<file path="config.mk">
export PLATFORM = asap7
export DESIGN_NAME = uart_rx_pkt_ctrl
export DESIGN_NICKNAME = d
export VERILOG_FILES = /design/src/rtl/uart_rx_pkt_ctrl.sv
export SDC_FILE = /design/constraint.sdc
export NUM_CORES = 1
export LEC_CHECK = 0
export CORE_MARGIN = 2
export CORE_UTILIZATION = 25
export CORNER = BC
export DETAILED_ROUTE_END_ITERATION = 8
export DONT_BUFFER_PORTS = 1
export GPL_TIMING_DRIVEN = 0
export PLACE_DENSITY_LB_ADDON = 0.05
export SYNTH_ARGS = -nofsm -noshare
export SYNTH_HDL_FRONTEND = slang
export SYNTH_SLANG_ARGS = --single-unit
</file>
<file path="constraint.sdc">
# times in ps, capacitances in fF
create_clock -name clk -period 400 [get_ports clk]
set_input_delay 80 -clock clk [delete_from_list [all_inputs] [get_ports clk]]
set_output_delay 80 -clock clk [all_outputs]
set_load 2 [all_outputs]
</file>
<file path="src/rtl/uart_rx_pkt_ctrl.sv">
`timescale 1ns/1ps
// uart_rx_pkt_ctrl
// Purpose     : frames the UART receiver byte stream (SYNC, LEN, payload[LEN], optional
//               checksum) into a single packet buffer that is handed off with a valid/ack handshake.
// Latency     : pkt_valid rises 1 clk after the last accepted byte strobe. Error pulses appear
//               1 clk after the offending strobe or gap expiry.
// Backpressure: none towards the receiver. Bytes that arrive while a packet is held are
//               dropped and flagged with err_overrun.
//
// Build macro : UART_PKT_CHECKSUM_EN
//               defined   -> a trailing checksum byte is expected, with (LEN+payload+CHK) mod 256 == 0
//               undefined -> no checksum byte. HOLD follows the last payload byte and err_chk is tied 0.
//
// Ports:
//   clk, rst_n        clock, synchronous active-low reset
//   rx_data/rx_ready  byte from the receiver; one byte per high cycle of rx_ready
//   pkt_valid/pkt_ack packet held / consumer releases it
//   pkt_len           payload length of the held packet (0 when nothing is held)
//   rd_addr/rd_data   combinational buffer read port (8'h00 beyond MAX_LEN)
//   err_len/err_chk/err_timeout/err_overrun   single-cycle, mutually exclusive error pulses
module uart_rx_pkt_ctrl #(
   parameter int unsigned MAX_LEN      = 16,
   parameter logic [7:0]  SYNC_BYTE    = 8'hA5,
   parameter int unsigned TIMEOUT_CLKS = 260420
) (
   input  logic       clk,
   input  logic       rst_n,
   input  logic [7:0] rx_data,
   input  logic       rx_ready,
   output logic       pkt_valid,
   input  logic       pkt_ack,
   output logic [4:0] pkt_len,
   input  logic [3:0] rd_addr,
   output logic [7:0] rd_data,
   output logic       err_len,
   output logic       err_chk,
   output logic       err_timeout,
   output logic       err_overrun
);

   localparam int GAP_W = $clog2(TIMEOUT_CLKS + 1);
   localparam logic [GAP_W-1:0] GAP_LAST = GAP_W'(TIMEOUT_CLKS - 1);

   typedef enum logic [2:0] {
      S_IDLE,
      S_LEN,
      S_PAYLOAD,
`ifdef UART_PKT_CHECKSUM_EN
      S_CHK,
`endif
      S_HOLD
   } state_t;

   state_t           state_q, state_d;
   logic [4:0]       len_q, len_d;
   logic [4:0]       idx_q, idx_d;
   logic [GAP_W-1:0] gap_q, gap_d;
   logic             wr_en;
   logic             err_len_q, err_len_d;
   logic             err_to_q, err_to_d;
   logic             err_ovr_q, err_ovr_d;
   logic             pkt_valid_q;
   logic [4:0]       pkt_len_q;
   logic [7:0]       buf_q [MAX_LEN];
`ifdef UART_PKT_CHECKSUM_EN
   logic [7:0]       sum_q, sum_d;
   logic             err_chk_q, err_chk_d;
`endif

   // Next-state / datapath control
   always_comb begin
      state_d   = state_q;
      len_d     = len_q;
      idx_d     = idx_q;
      gap_d     = '0;
      wr_en     = 1'b0;
      err_len_d = 1'b0;
      err_to_d  = 1'b0;
      err_ovr_d = 1'b0;
`ifdef UART_PKT_CHECKSUM_EN
      sum_d     = sum_q;
      err_chk_d = 1'b0;
`endif

      case (state_q)
         S_IDLE: begin
            if (rx_ready && (rx_data == SYNC_BYTE)) begin
               state_d = S_LEN;
`ifdef UART_PKT_CHECKSUM_EN
               sum_d   = 8'h00;
`endif
            end
         end

         S_LEN: begin
            gap_d = rx_ready ? '0 : gap_q + 1'b1;
            if (rx_ready) begin
               if ((rx_data != 8'h00) && (rx_data <= 8'(MAX_LEN))) begin
                  len_d   = rx_data[4:0];
                  idx_d   = 5'd0;
                  state_d = S_PAYLOAD;
`ifdef UART_PKT_CHECKSUM_EN
                  sum_d   = rx_data;
`endif
               end else begin
                  err_len_d = 1'b1;
                  state_d   = S_IDLE;
               end
            end else if (gap_q == GAP_LAST) begin
               err_to_d = 1'b1;
               state_d  = S_IDLE;
            end
         end

         S_PAYLOAD: begin
            gap_d = rx_ready ? '0 : gap_q + 1'b1;
            if (rx_ready) begin
               wr_en = 1'b1;
               idx_d = idx_q + 5'd1;
`ifdef UART_PKT_CHECKSUM_EN
               sum_d = sum_q + rx_data;
`endif
               if (idx_q == len_q - 5'd1) begin
`ifdef UART_PKT_CHECKSUM_EN
                  state_d = S_CHK;
`else
                  state_d = S_HOLD;
`endif
               end
            end else if (gap_q == GAP_LAST) begin
               err_to_d = 1'b1;
               state_d  = S_IDLE;
            end
         end

`ifdef UART_PKT_CHECKSUM_EN
         S_CHK: begin
            gap_d = rx_ready ? '0 : gap_q + 1'b1;
            if (rx_ready) begin
               if ((sum_q + rx_data) == 8'h00) begin
                  state_d = S_HOLD;
               end else begin
                  err_chk_d = 1'b1;
                  state_d   = S_IDLE;
               end
            end else if (gap_q == GAP_LAST) begin
               err_to_d = 1'b1;
               state_d  = S_IDLE;
            end
         end
`endif

         S_HOLD: begin
            // A drop and a release in the same cycle both take effect.
            err_ovr_d = rx_ready;
            if (pkt_ack) begin
               state_d = S_IDLE;
            end
         end

         default: state_d = S_IDLE;
      endcase
   end

   // State, datapath and registered outputs
   always_ff @(posedge clk) begin
      if (!rst_n) begin
         state_q     <= S_IDLE;
         len_q       <= '0;
         idx_q       <= '0;
         gap_q       <= '0;
         err_len_q   <= 1'b0;
         err_to_q    <= 1'b0;
         err_ovr_q   <= 1'b0;
         pkt_valid_q <= 1'b0;
         pkt_len_q   <= '0;
         for (int i = 0; i < int'(MAX_LEN); i++) begin
            buf_q[i] <= 8'h00;
         end
`ifdef UART_PKT_CHECKSUM_EN
         sum_q       <= 8'h00;
         err_chk_q   <= 1'b0;
`endif
      end else begin
         state_q     <= state_d;
         len_q       <= len_d;
         idx_q       <= idx_d;
         gap_q       <= gap_d;
         err_len_q   <= err_len_d;
         err_to_q    <= err_to_d;
         err_ovr_q   <= err_ovr_d;
         pkt_valid_q <= (state_d == S_HOLD);
         pkt_len_q   <= (state_d == S_HOLD) ? len_d : 5'd0;
         if (wr_en) begin
            buf_q[idx_q[3:0]] <= rx_data;
         end
`ifdef UART_PKT_CHECKSUM_EN
         sum_q       <= sum_d;
         err_chk_q   <= err_chk_d;
`endif
      end
   end

   assign pkt_valid   = pkt_valid_q;
   assign pkt_len     = pkt_len_q;
   assign err_len     = err_len_q;
   assign err_timeout = err_to_q;
   assign err_overrun = err_ovr_q;
`ifdef UART_PKT_CHECKSUM_EN
   assign err_chk     = err_chk_q;
`else
   assign err_chk     = 1'b0;
`endif

   assign rd_data = ({28'd0, rd_addr} < MAX_LEN) ? buf_q[rd_addr] : 8'h00;

endmodule

</file>
[Word-level counts from Yosys, hierarchy flattened]
Memory sizes are Yosys's and may differ from the RTL's.
Index checks and enable logic that the tools add are counted.
Storage, ports and cells
  RAM bits: 128
  word-level logic and storage cells: 64
  memory bits (read-only): 0
  output and inout port bits: 18
  flip-flop bits (word level): 40
  memories kept: 1
  bits in latches: 0
Memories
  buf_q: depth 16, width 8, rd ports 1, clocked after Yosys merged registers in 0, write ports 16, line 64  | logic [7:0] buf_q [MAX_LEN];
Cells by class
  multipliers: 0
  $lt $le $gt $ge: 1
  reduce and logical (&&, ||, !) cells: 12
  bitwise operators: 2
  multiplexer cells: 26
  div/mod/pow operators: 0
  $add $sub $neg: 3
  shift-type cells: 0
  eq/ne operators: 10
Operator list (count)
  2-to-1 mux 5 bit: 6
  adder 18 x 1 -> 18 bit (second input constant): 1
  == test 18 bit (second input constant): 1
  2-to-1 mux 3 bit: 6
  case mux 3 bit (4 select lines): 1
  case mux 5 bit (2 select lines): 1
  == test 3 x 2 -> 1 bit (second input constant): 3
  2-to-1 mux 1 bit: 9
  == test 8 bit (second input constant): 1
  less-or-equal comparator 8 x 5 -> 1 bit (second input constant): 1
  2-to-1 mux 8 bit: 1
  nonzero test 8 bit: 1
  OR reduction 8 bit: 1
  inequality test 2 bit (second input constant): 3
  adder 5 x 1 -> 5 bit (second input constant): 1
  == test 5 bit: 1
  subtractor 5 x 1 -> 5 bit (second input constant): 1
  2-to-1 mux 4 bit: 1
  AND reduction 2 bit: 2
  AND reduction 4 bit: 1
  == test 3 x 1 -> 1 bit (second input constant): 1
  zero test 3 bit: 1
  AND reduction 3 bit: 1
  OR reduction 3 bit: 1
  5 further kinds: 7

[Logic depth before layout (Yosys ltp)]
Gate-level depths: netlist (run 1).
  word-level depth: 7
  depth in mapped cells: 7
  depth with buffers taken out: 5

[Worst setup path after synthesis (run 1)]
OpenSTA, ideal clock, no wires.
  path kind: in2out
  start point: input port rd_addr[0]
  end point: output port rd_data[0]
  arrival time: 220.5 ps
  buffers on the path: 2
  path slack: 99.5 ps
  stages: 7
  required time: 320.0 ps
  cells stage by stage: BUFx2 -> BUFx2 -> INVx1 -> OA211x2 -> AO21x1 -> AO21x1 -> AO21x1
On the way
  word-level cells in the longest chain between the ends: 1
RTL lines
  start, declared: line 33  | input logic [3:0] rd_addr,
  memory read (16 x 8 bit)
  end, declared: line 34  | output logic [7:0] rd_data,
Every way passes these cells.

[Final worst setup path (run 1)]
  start point: input port rd_addr[0]
  end point: output port rd_data[6]
The elaborated chain is that of the path after synthesis.

==> impl_metrics.ini, run 1 <==
[final_layout]
fillers = 2221
area_growth_pct = 10.2
nets = 1040
insertedDiodeCount = 0
layout-drive-gt1-share_pct = 21.5

[routing]
routed-wl-m4_um = 168
vias_per_cell = 7.22
finalWirelength_mm = 3.52
m3WireLength_mm = 1.59
vias = 8623
first_iter_violations = 208
drt-m2-wl_mm = 1.69
detail_route.first_pass.iterations = 4
ant_nets = 0
wl_per_cell_um = 2.95
drc = 0

[sta]
post-route-period-util_pct = 84.9
slew_headroom_pct = 75.7
hold_viol_final = 0
fmax_mhz = 2940
grt_setup_unrepaired = false
report.final.slew_viol_count = 0
final.setup.tns_ps = 0
clock_skew_ps = 5.62
fin_crit_ps = 340
tightest_slew_ps = 77.8
whs_ps = 33.2
setup_viol = 0

[clock_tree]
root_buffer = BUFx8
h-tree-depth = 4
cts_buffer_depth = 2
clkLatencyLatePin_ps = 63
post_cts_resized = 0
cts_tree = built
cts_hold_buf = 0
cts_buffers = 17
clkTransAtPathRegs_ps = 12
cts_setup_buffers = 0
clock-sinks = 167

[power]
peakVddDrop_mv = 4.62
power.leakage_nw = 90.3
power_mw = 1.50
p_per_area_nw_per_um2 = 11500

[floorplanning]
die_area_um2 = 662
row_count = 79
die_h_um = 25.7
initial_core_util_pct = 25.6
core_area_um2 = 462
fp.dieW_um = 25.7
ios = 34

[hold_path]
whs_endpoint = buf_q[9][1]$_SDFFCE_PN0P_
holdCritStartpoint = rx_data[1]
hold_path_class = in -> reg
hold-path-cell-count = 2

[critical_path]
critPathMostFrequentCell = AO21x1
start_kind = input port
crit_fanout = 10
r2r_slack_ps = 173
cp_data_arrival_time_ps = 260
crit_slowest_cell = OA211x2
cp.required_ps = 320
worstSetupEndpointType = output pin
path_buf_inv = 3
reg2reg_from = gap_q[0]$_SDFF_PP0_
max_stage_delay_ps = 38
cp_cell_sequence = BUFx2 -> BUFx2 -> INVx1 -> OA211x2 -> AO21x1 -> AO21x1 -> AO21x1
reg2reg_depth = 5
crit_type = in -> out
r2r_end = gap_q[17]$_SDFF_PP0_
cp_top_family = compound AO/OA/AOI/OAI gates

[status]
outcome = finished, final reports clean

[yosys]
ys_types = 28
syn_nets = 1021
yosysSeqAreaShare_pct = 41.2
synth_cells = 1005
synth_seq_cells = 167
synth_area_per_cell_um2 = 0.118
synth_area_um2 = 118
yosys_warnings = 1

[run]
max_cap_viol_count = 0

[global_routing]
grt_pass1_vias = 7596
grt_pass1_wl_mm = 5.01
grt_use_total_pct = 6.40
grt-ovfl-total = 0
grt_max_degree = 17

[place]
hpwl_mm = 2.39
port_buffers = 0
routabilityCongestion = 0.541
-- where the power goes --
part           leakage [nW]  internal [mW]  total [mW]  switching, mW
clock                  7.07          0.480       0.776          0.296
sequential             27.6          0.631       0.631     0.00000828
combinational          55.6         0.0328      0.0918         0.0590
-- worst max path at each step --
stage               startpoint         end  slack (ps)  cells past startpoint
global placement    rd_addr[0]  rd_data[3]          59                      7
CTS                 rd_addr[0]  rd_data[3]          58                      7
global route        rd_addr[0]  rd_data[6]          54                      7
finish              rd_addr[0]  rd_data[6]          60                      7
floorplan           rd_addr[0]  rd_data[0]         100                      7
detailed placement  rd_addr[0]  rd_data[3]          58                      7
-- Yosys cell counts, drive strengths merged --
| master | n | area share, % |
|---|---|---|
| OA211 | 58 | 5.7 |
| NAND2 | 93 | 6.9 |
| AND2 | 28 | 2.1 |
| OAI21 | 4 | 0.39 |
| OR2 | 9 | 0.67 |
| OR3 | 27 | 2.0 |
| NOR2 | 12 | 0.89 |
| AND5 | 3 | 0.30 |
| AND4 | 12 | 1.1 |
| OR4 | 10 | 0.86 |
| OR5 | 3 | 0.31 |
| AO21 | 165 | 12 |
| BUF | 66 | 4.3 |
| AND3 | 165 | 12 |
| TIELO | 1 | 0.037 |
| AO33 | 1 | 0.12 |
| INV | 155 | 5.7 |
| AO31 | 1 | 0.20 |
| XNOR2 | 7 | 0.96 |
| DFFHQN | 167 | 41 |
| XOR2 | 3 | 0.41 |
| OA21 | 14 | 1.2 |
| NOR3 | 1 | 0.14 |
-- cell type report --
type / instances / area, µm² / area share (%)
Buffer: 66 / 5.13 / 3.94
Clock inverter: 7 / 0.889 / 0.683
Inverter: 155 / 6.78 / 5.21
Tie cell: 1 / 0.0437 / 0.0336
Tap cell: 158 / 4.61 / 3.54
Sequential cell: 167 / 48.7 / 37.4
Multi-Input combinational cell: 616 / 57.5 / 44.2
Clock buffer: 24 / 6.59 / 5.06
-- layout by cell type (no fill, tap or decap), types with 5 or more instances in the layout --
cell type    n
INVx1      155
OR3x1       27
XNOR2x2      6
AND4x2       5
BUFx2       62
AO21x1     165
OR4x1       10
OA211x2     58
NAND2x1     93
AND3x1     165
OR2x2        9
AND4x1       7
BUFx16f     16
NOR2x1      12
AND2x2      28
DFFHQNx1   167
OA21x2      14
-- metrics by stage --
step | area (µm²) | util [%] | setup slack [ps] | instances
floorplan | 118 | - | 99.5 | 1005
global placement | 123 | 26.6 | 58.5 | 1163
detailed placement | 123 | 26.6 | 58.0 | 1163
CTS | 130 | 28.2 | 57.6 | 1194
global route | 130 | 28.2 | 54.0 | 1194
finish | 130 | 28.2 | 60.4 | 1194
-- cells by family (layout without fill, tap and decap cells) --
kind of cell | Yosys count | after routing | synth area share (%)
AO/OA/AOI/OAI | 243 | 243 | 19.9
XOR/XNOR | 10 | 10 | 1.37
buffers and inverters | 221 | 252 | 10.1
flip-flops | 167 | 167 | 41.2
other | 1 | 1 | 0.0370
AND/OR/NAND/NOR | 363 | 363 | 27.4
-- state kept, by name, summed over array words and instances, names as in the netlist --
register and count:
buf_q 128, gap_q 18, idx_q 5, len_q 5, pkt_len 5, state_q 2, err_len 1, err_overrun 1
err_timeout 1, pkt_valid 1
-- layer usage --
metal / up-vias / share of wire (%) / track usage [%]
M7: - / 0 / 0
M6: 0 / 0 / 0
M5: 0 / 2.0 / 1.61
M4: 49 / 4.8 / 1.84
M3: 317 / 45 / 11.6
M2: 4859 / 48 / 16.3
M1: 3398 / - / -
No activity file was read; power rests on OpenSTA's default activity.
==> run 2, diff against run 1 <==
- clock period: 400 -> 280 ps (I/O delays scaled with it)
==> impl_metrics.ini, run 2 (synthesis results as in run 1) <==
[power]
p_per_area_nw_per_um2 = 16400
peakVddDrop_mv = 6.62
power.leakage_nw = 90.4

[clock_tree]
h-tree-depth = 4
clock-sinks = 167
cts_hold_buf = 0
cts_buffer_depth = 2
clkLatencyLatePin_ps = 63
clkTransAtPathRegs_ps = 12
post_cts_resized = 4
cts_tree = built
cts_buffers = 17
root_buffer = BUFx8
cts_setup_buffers = 0

[final_layout]
fin_area_um2 = 130
register_area_um2 = 48.7
layout_common_cells = DFFHQNx1, AO21x1, AND3x1
final_common_cell = DFFHQNx1
nets = 1040
layout-drive-gt1-share_pct = 21.6
layout.cells.non_filler = 1194
fillers = 2216
regMostFlops = buf_q
reg_top3 = buf_q: 128 flops, gap_q: 18 flops
area_growth_pct = 10.3
largest_reg_flops = 128
insertedDiodeCount = 0
multiInputGateArea_um2 = 57.5

[sta]
slew_headroom_pct = 75.0
setup_viol = 0
grt_setup_unrepaired = false
fin_crit_ps = 272
fmax_mhz = 3680
post-route-period-util_pct = 97.0
hold_viol_final = 0
report.final.slew_viol_count = 0
clock_skew_ps = 5.39
tightest_slew_ps = 80.1

[critical_path]
worstSetupEndpointType = output pin
r2r_end = gap_q[17]$_SDFF_PP0_
critPathMostFrequentCell = BUFx3
crit_fanout = 10
path_buf_inv = 3
cp.required_ps = 224
r2r_slack_ps = 53
reg2reg_depth = 5
start_kind = input port
cp_cell_sequence = BUFx2 -> BUFx3 -> BUFx3 -> OA211x2 -> OR3x1 -> AND3x1 -> AO21x1
crit_type = in -> out
max_stage_delay_ps = 29
cp_top_family = buffers and inverters
crit_slowest_cell = OA211x2
reg2reg_from = gap_q[0]$_SDFF_PP0_
cp_data_arrival_time_ps = 216

[global_routing]
grt-ovfl-total = 0
grt_pass1_vias = 7595
grt_max_degree = 17
grt_pass1_wl_mm = 5.01
grt_use_total_pct = 6.40

[routing]
wl_per_cell_um = 2.95
finalWirelength_mm = 3.52
ant_nets = 0
vias_per_cell = 7.23
vias = 8635
detail_route.first_pass.iterations = 4
drc = 0
first_iter_violations = 221

[floorplanning]
core_area_um2 = 462
row_count = 79
die_h_um = 25.7
ios = 34
initial_core_util_pct = 25.6
die_area_um2 = 662
fp.dieW_um = 25.7

[run]
max_cap_viol_count = 0

[place]
routabilityCongestion = 0.541
hpwl_mm = 2.39
numPlacedInstances = 1163
placed_cell_area_um2 = 123
port_buffers = 0

[status]
outcome = finished, final reports clean

[hold_path]
hold-path-cell-count = 2
holdCritStartpoint = rx_data[1]
whs_endpoint = buf_q[9][1]$_SDFFCE_PN0P_
hold_path_class = in -> reg
[run 2: cell types whose count changed in the layout (fill, tap and decap cells not counted)]
cell	previous run	this run
INVx1	155	154
INVx2	0	1
BUFx2	62	58
BUFx3	2	6
[run 2: final cells by class]
type | count | area share [%]
flip-flops and latches | 167 | 37.4
plain buffers | 66 | 3.98
well taps | 158 | 3.54
tie cells | 1 | 0.0336
clock inverters | 7 | 0.682
inverters | 155 | 5.21
multi-input cells | 616 | 44.1
clock buffers | 24 | 5.06
[run 2: worst max-delay path by stage]
stage                          start          to  slack (ps)  cells after the start
after global placement    rd_addr[0]  rd_data[3]         -13                      7
after global routing      rd_addr[0]  rd_data[2]           6                      7
after floorplan           rd_addr[0]  rd_data[0]          28                      7
final                     rd_addr[0]  rd_data[6]           8                      7
after detailed placement  rd_addr[0]  rd_data[3]         -14                      7
after CTS                 rd_addr[0]  rd_data[7]           3                      7
[run 2: through the flow]
step / setup TNS, ps / setup WS, ps / utilization (%) / hold slack [ps] / total power, mW
after floorplan: 0 / 27.5 / - / 45.7 / 1.03
after global placement: -93.4 / -13.5 / 26.6 / 48.0 / 1.06
after detailed placement: -96.5 / -14.0 / 26.6 / 47.8 / 1.06
after CTS: 0 / 3.22 / 28.2 / 6.20 / 2.17
after global routing: 0 / 5.77 / 28.2 / 6.73 / 2.20
final: 0 / 8.33 / 28.2 / 9.29 / 2.14
[run 2: per-layer routing]
layer  GRT usage (%)  wire length, µm  vias to the layer above
M1                 -                -                     3398
M4              1.84              163                       51
M2              16.3             1690                     4876
M6                 0                0                        0
M3              11.6             1600                      310
M5              1.61               70                        0
M7                 0                0                        -
[run 2: power breakdown]
part / internal (mW) / total, mW / switching, mW
clock: 0.686 / 1.11 / 0.424
sequential: 0.902 / 0.902 / 0.0000118
combinational: 0.0472 / 0.132 / 0.0843
==> run 3, diff against run 2 <==
- CELL_PAD_IN_SITES_DETAIL_PLACEMENT: default -> 0
- CELL_PAD_IN_SITES_GLOBAL_PLACEMENT: default -> 1
==> impl_metrics.ini, run 3 (synthesis results as in run 1) <==
[routing]
first_iter_violations = 231
ant_nets = 0
drc = 0
wl_per_cell_um = 3.05
finalWirelength_mm = 3.65
vias_per_cell = 7.22
detail_route.first_pass.iterations = 5
vias = 8624

[clock_tree]
cts_tree = built
root_buffer = BUFx8
h-tree-depth = 4
clock-sinks = 167
cts_buffer_depth = 2
cts_buffers = 17
cts_setup_buffers = 0
clkLatencyLatePin_ps = 64
cts_hold_buf = 0
clkTransAtPathRegs_ps = 11

[global_routing]
grt_pass1_wl_mm = 5.09
grt_max_degree = 17
grt_use_total_pct = 6.57
grt-ovfl-total = 0
grt_pass1_vias = 7581

[run]
max_cap_viol_count = 0

[power]
combPwrFrac_pct = 6.1
p_per_area_nw_per_um2 = 16500
p_sw_share_pct = 25.5
power.internal_mw = 1.61
pwr-share-seq_pct = 41.6
switching_power_uw = 552
clockPowerShare_pct = 52.3
peakVddDrop_mv = 6.30
power.leakage_nw = 90.5

[critical_path]
worstSetupEndpointType = output pin
path_buf_inv = 3
max_stage_delay_ps = 29
cp_data_arrival_time_ps = 217
crit_type = in -> out
cp_top_family = buffers and inverters
crit_fanout = 10
cp.required_ps = 224
cp_cell_sequence = BUFx2 -> BUFx3 -> BUFx3 -> OA211x2 -> OR3x1 -> AND3x1 -> AO21x1
crit_slowest_cell = OA211x2
start_kind = input port
reg2reg_from = state_q[1]$_SDFF_PN0_
setup.worst_path.start = rd_addr[0]
critPathMostFrequentCell = BUFx3

[place]
port_buffers = 0
routabilityCongestion = 0.538
pre_cts_slack_ps = -13.3
placed_cell_area_um2 = 123
hpwl_mm = 2.51

[final_layout]
fin_area_um2 = 131
insertedDiodeCount = 0
largest_reg_flops = 128
final_common_cell = DFFHQNx1
layout_common_cells = DFFHQNx1, AO21x1, AND3x1
nets = 1040
layout-drive-gt1-share_pct = 21.7
regMostFlops = buf_q
fillers = 2191
reg_top3 = buf_q: 128 flops, gap_q: 18 flops
area_growth_pct = 10.8

[floorplanning]
core_area_um2 = 462
row_count = 79
die_area_um2 = 662
die_h_um = 25.7
ios = 34
fp.dieW_um = 25.7
initial_core_util_pct = 25.6

[sta]
setup_ws_ps = 6.76
report.final.slew_viol_count = 0
slew_headroom_pct = 77.1
final.setup.tns_ps = 0
fmax_mhz = 3660
setup_viol = 0
clock_skew_ps = 8.01
hold_viol_final = 0
post-route-period-util_pct = 97.6
tightest_slew_ps = 73.4
fin_crit_ps = 273
grt_setup_unrepaired = false

[hold_path]
holdCritStartpoint = rx_data[2]
hold_path_class = in -> reg

[status]
outcome = finished, final reports clean
## run 3: cell count changes in the layout (fill, tap and decap cells not counted), sizes merged
cell     change
INV          +3
BUF          -4
CKINVDC      +2
## run 3: final cells by class
type | instances | area [µm²] | area share [%]
Sequential cell | 167 | 48.7 | 37.2
Inverter | 155 | 6.79 | 5.19
Buffer | 66 | 5.23 | 4.00
Tie cell | 1 | 0.0437 | 0.0334
Clock inverter | 12 | 1.91 | 1.46
Clock buffer | 20 | 6.09 | 4.66
Tap cell | 158 | 4.61 | 3.52
Multi-Input combinational cell | 616 | 57.5 | 43.9
## run 3: worst register-to-register path: stages (launching register included)
cell and delay (ps):
DFFHQNx1 50, INVx1 27, OR3x1 26, OR5x2 49, BUFx6f 22, NAND2x1 15, AND4x2 28
## run 3: layer usage
layer	track usage (%)	part of all wire [%]	vias up	wire, µm
M4	1.78	4.2	51	154
M6	0	0	0	0
M7	0	0	-	0
M5	1.76	1.9	0	68
M2	16.1	47	4901	1720
M3	12.4	47	273	1700
M1	-	-	3399	-
## run 3: what timing repair did
| action | 4_1_cts | 5_1_grt |
|---|---|---|
| endpoints found under the setup margin | 8 | 8 |
| resized for setup | 7 | 1 |
| hold endpoints to repair | 0 | 0 |
## run 3: worst paths after layout
path / end / slack [ps] / depth (start not counted)
setup reg to reg: pkt_len[0]$_SDFF_PN0_ / 53 / 6
setup / recovery: rd_data[6] / 7 / 7
hold reg to reg: gap_q[17]$_SDFF_PP0_ / 47 / 2
hold / removal: buf_q[9][2]$_SDFFCE_PN0P_ / 11 / 2
## run 3: power by group through the flow
stage / combinational, mW / sequential (mW) / clock [mW]
6_report: 0.132 / 0.901 / 1.13
5_1_grt: 0.140 / 0.900 / 1.18
4_1_cts: 0.134 / 0.901 / 1.15
3_5_place_dp: 0.133 / 0.929 / 0
3_3_place_gp: 0.134 / 0.929 / 0
2_1_floorplan: 0.100 / 0.929 / 0
## run 3: metrics by stage
stage	hold WS, ps	total power, mW	util [%]	std cells
final	10.5	2.16	28.3	1195
after global placement	47.4	1.06	26.6	1163
after global routing	7.17	2.22	28.3	1195
after CTS	7.56	2.18	28.3	1195
after floorplan	45.7	1.03	-	1005
after detailed placement	47.8	1.06	26.6	1163
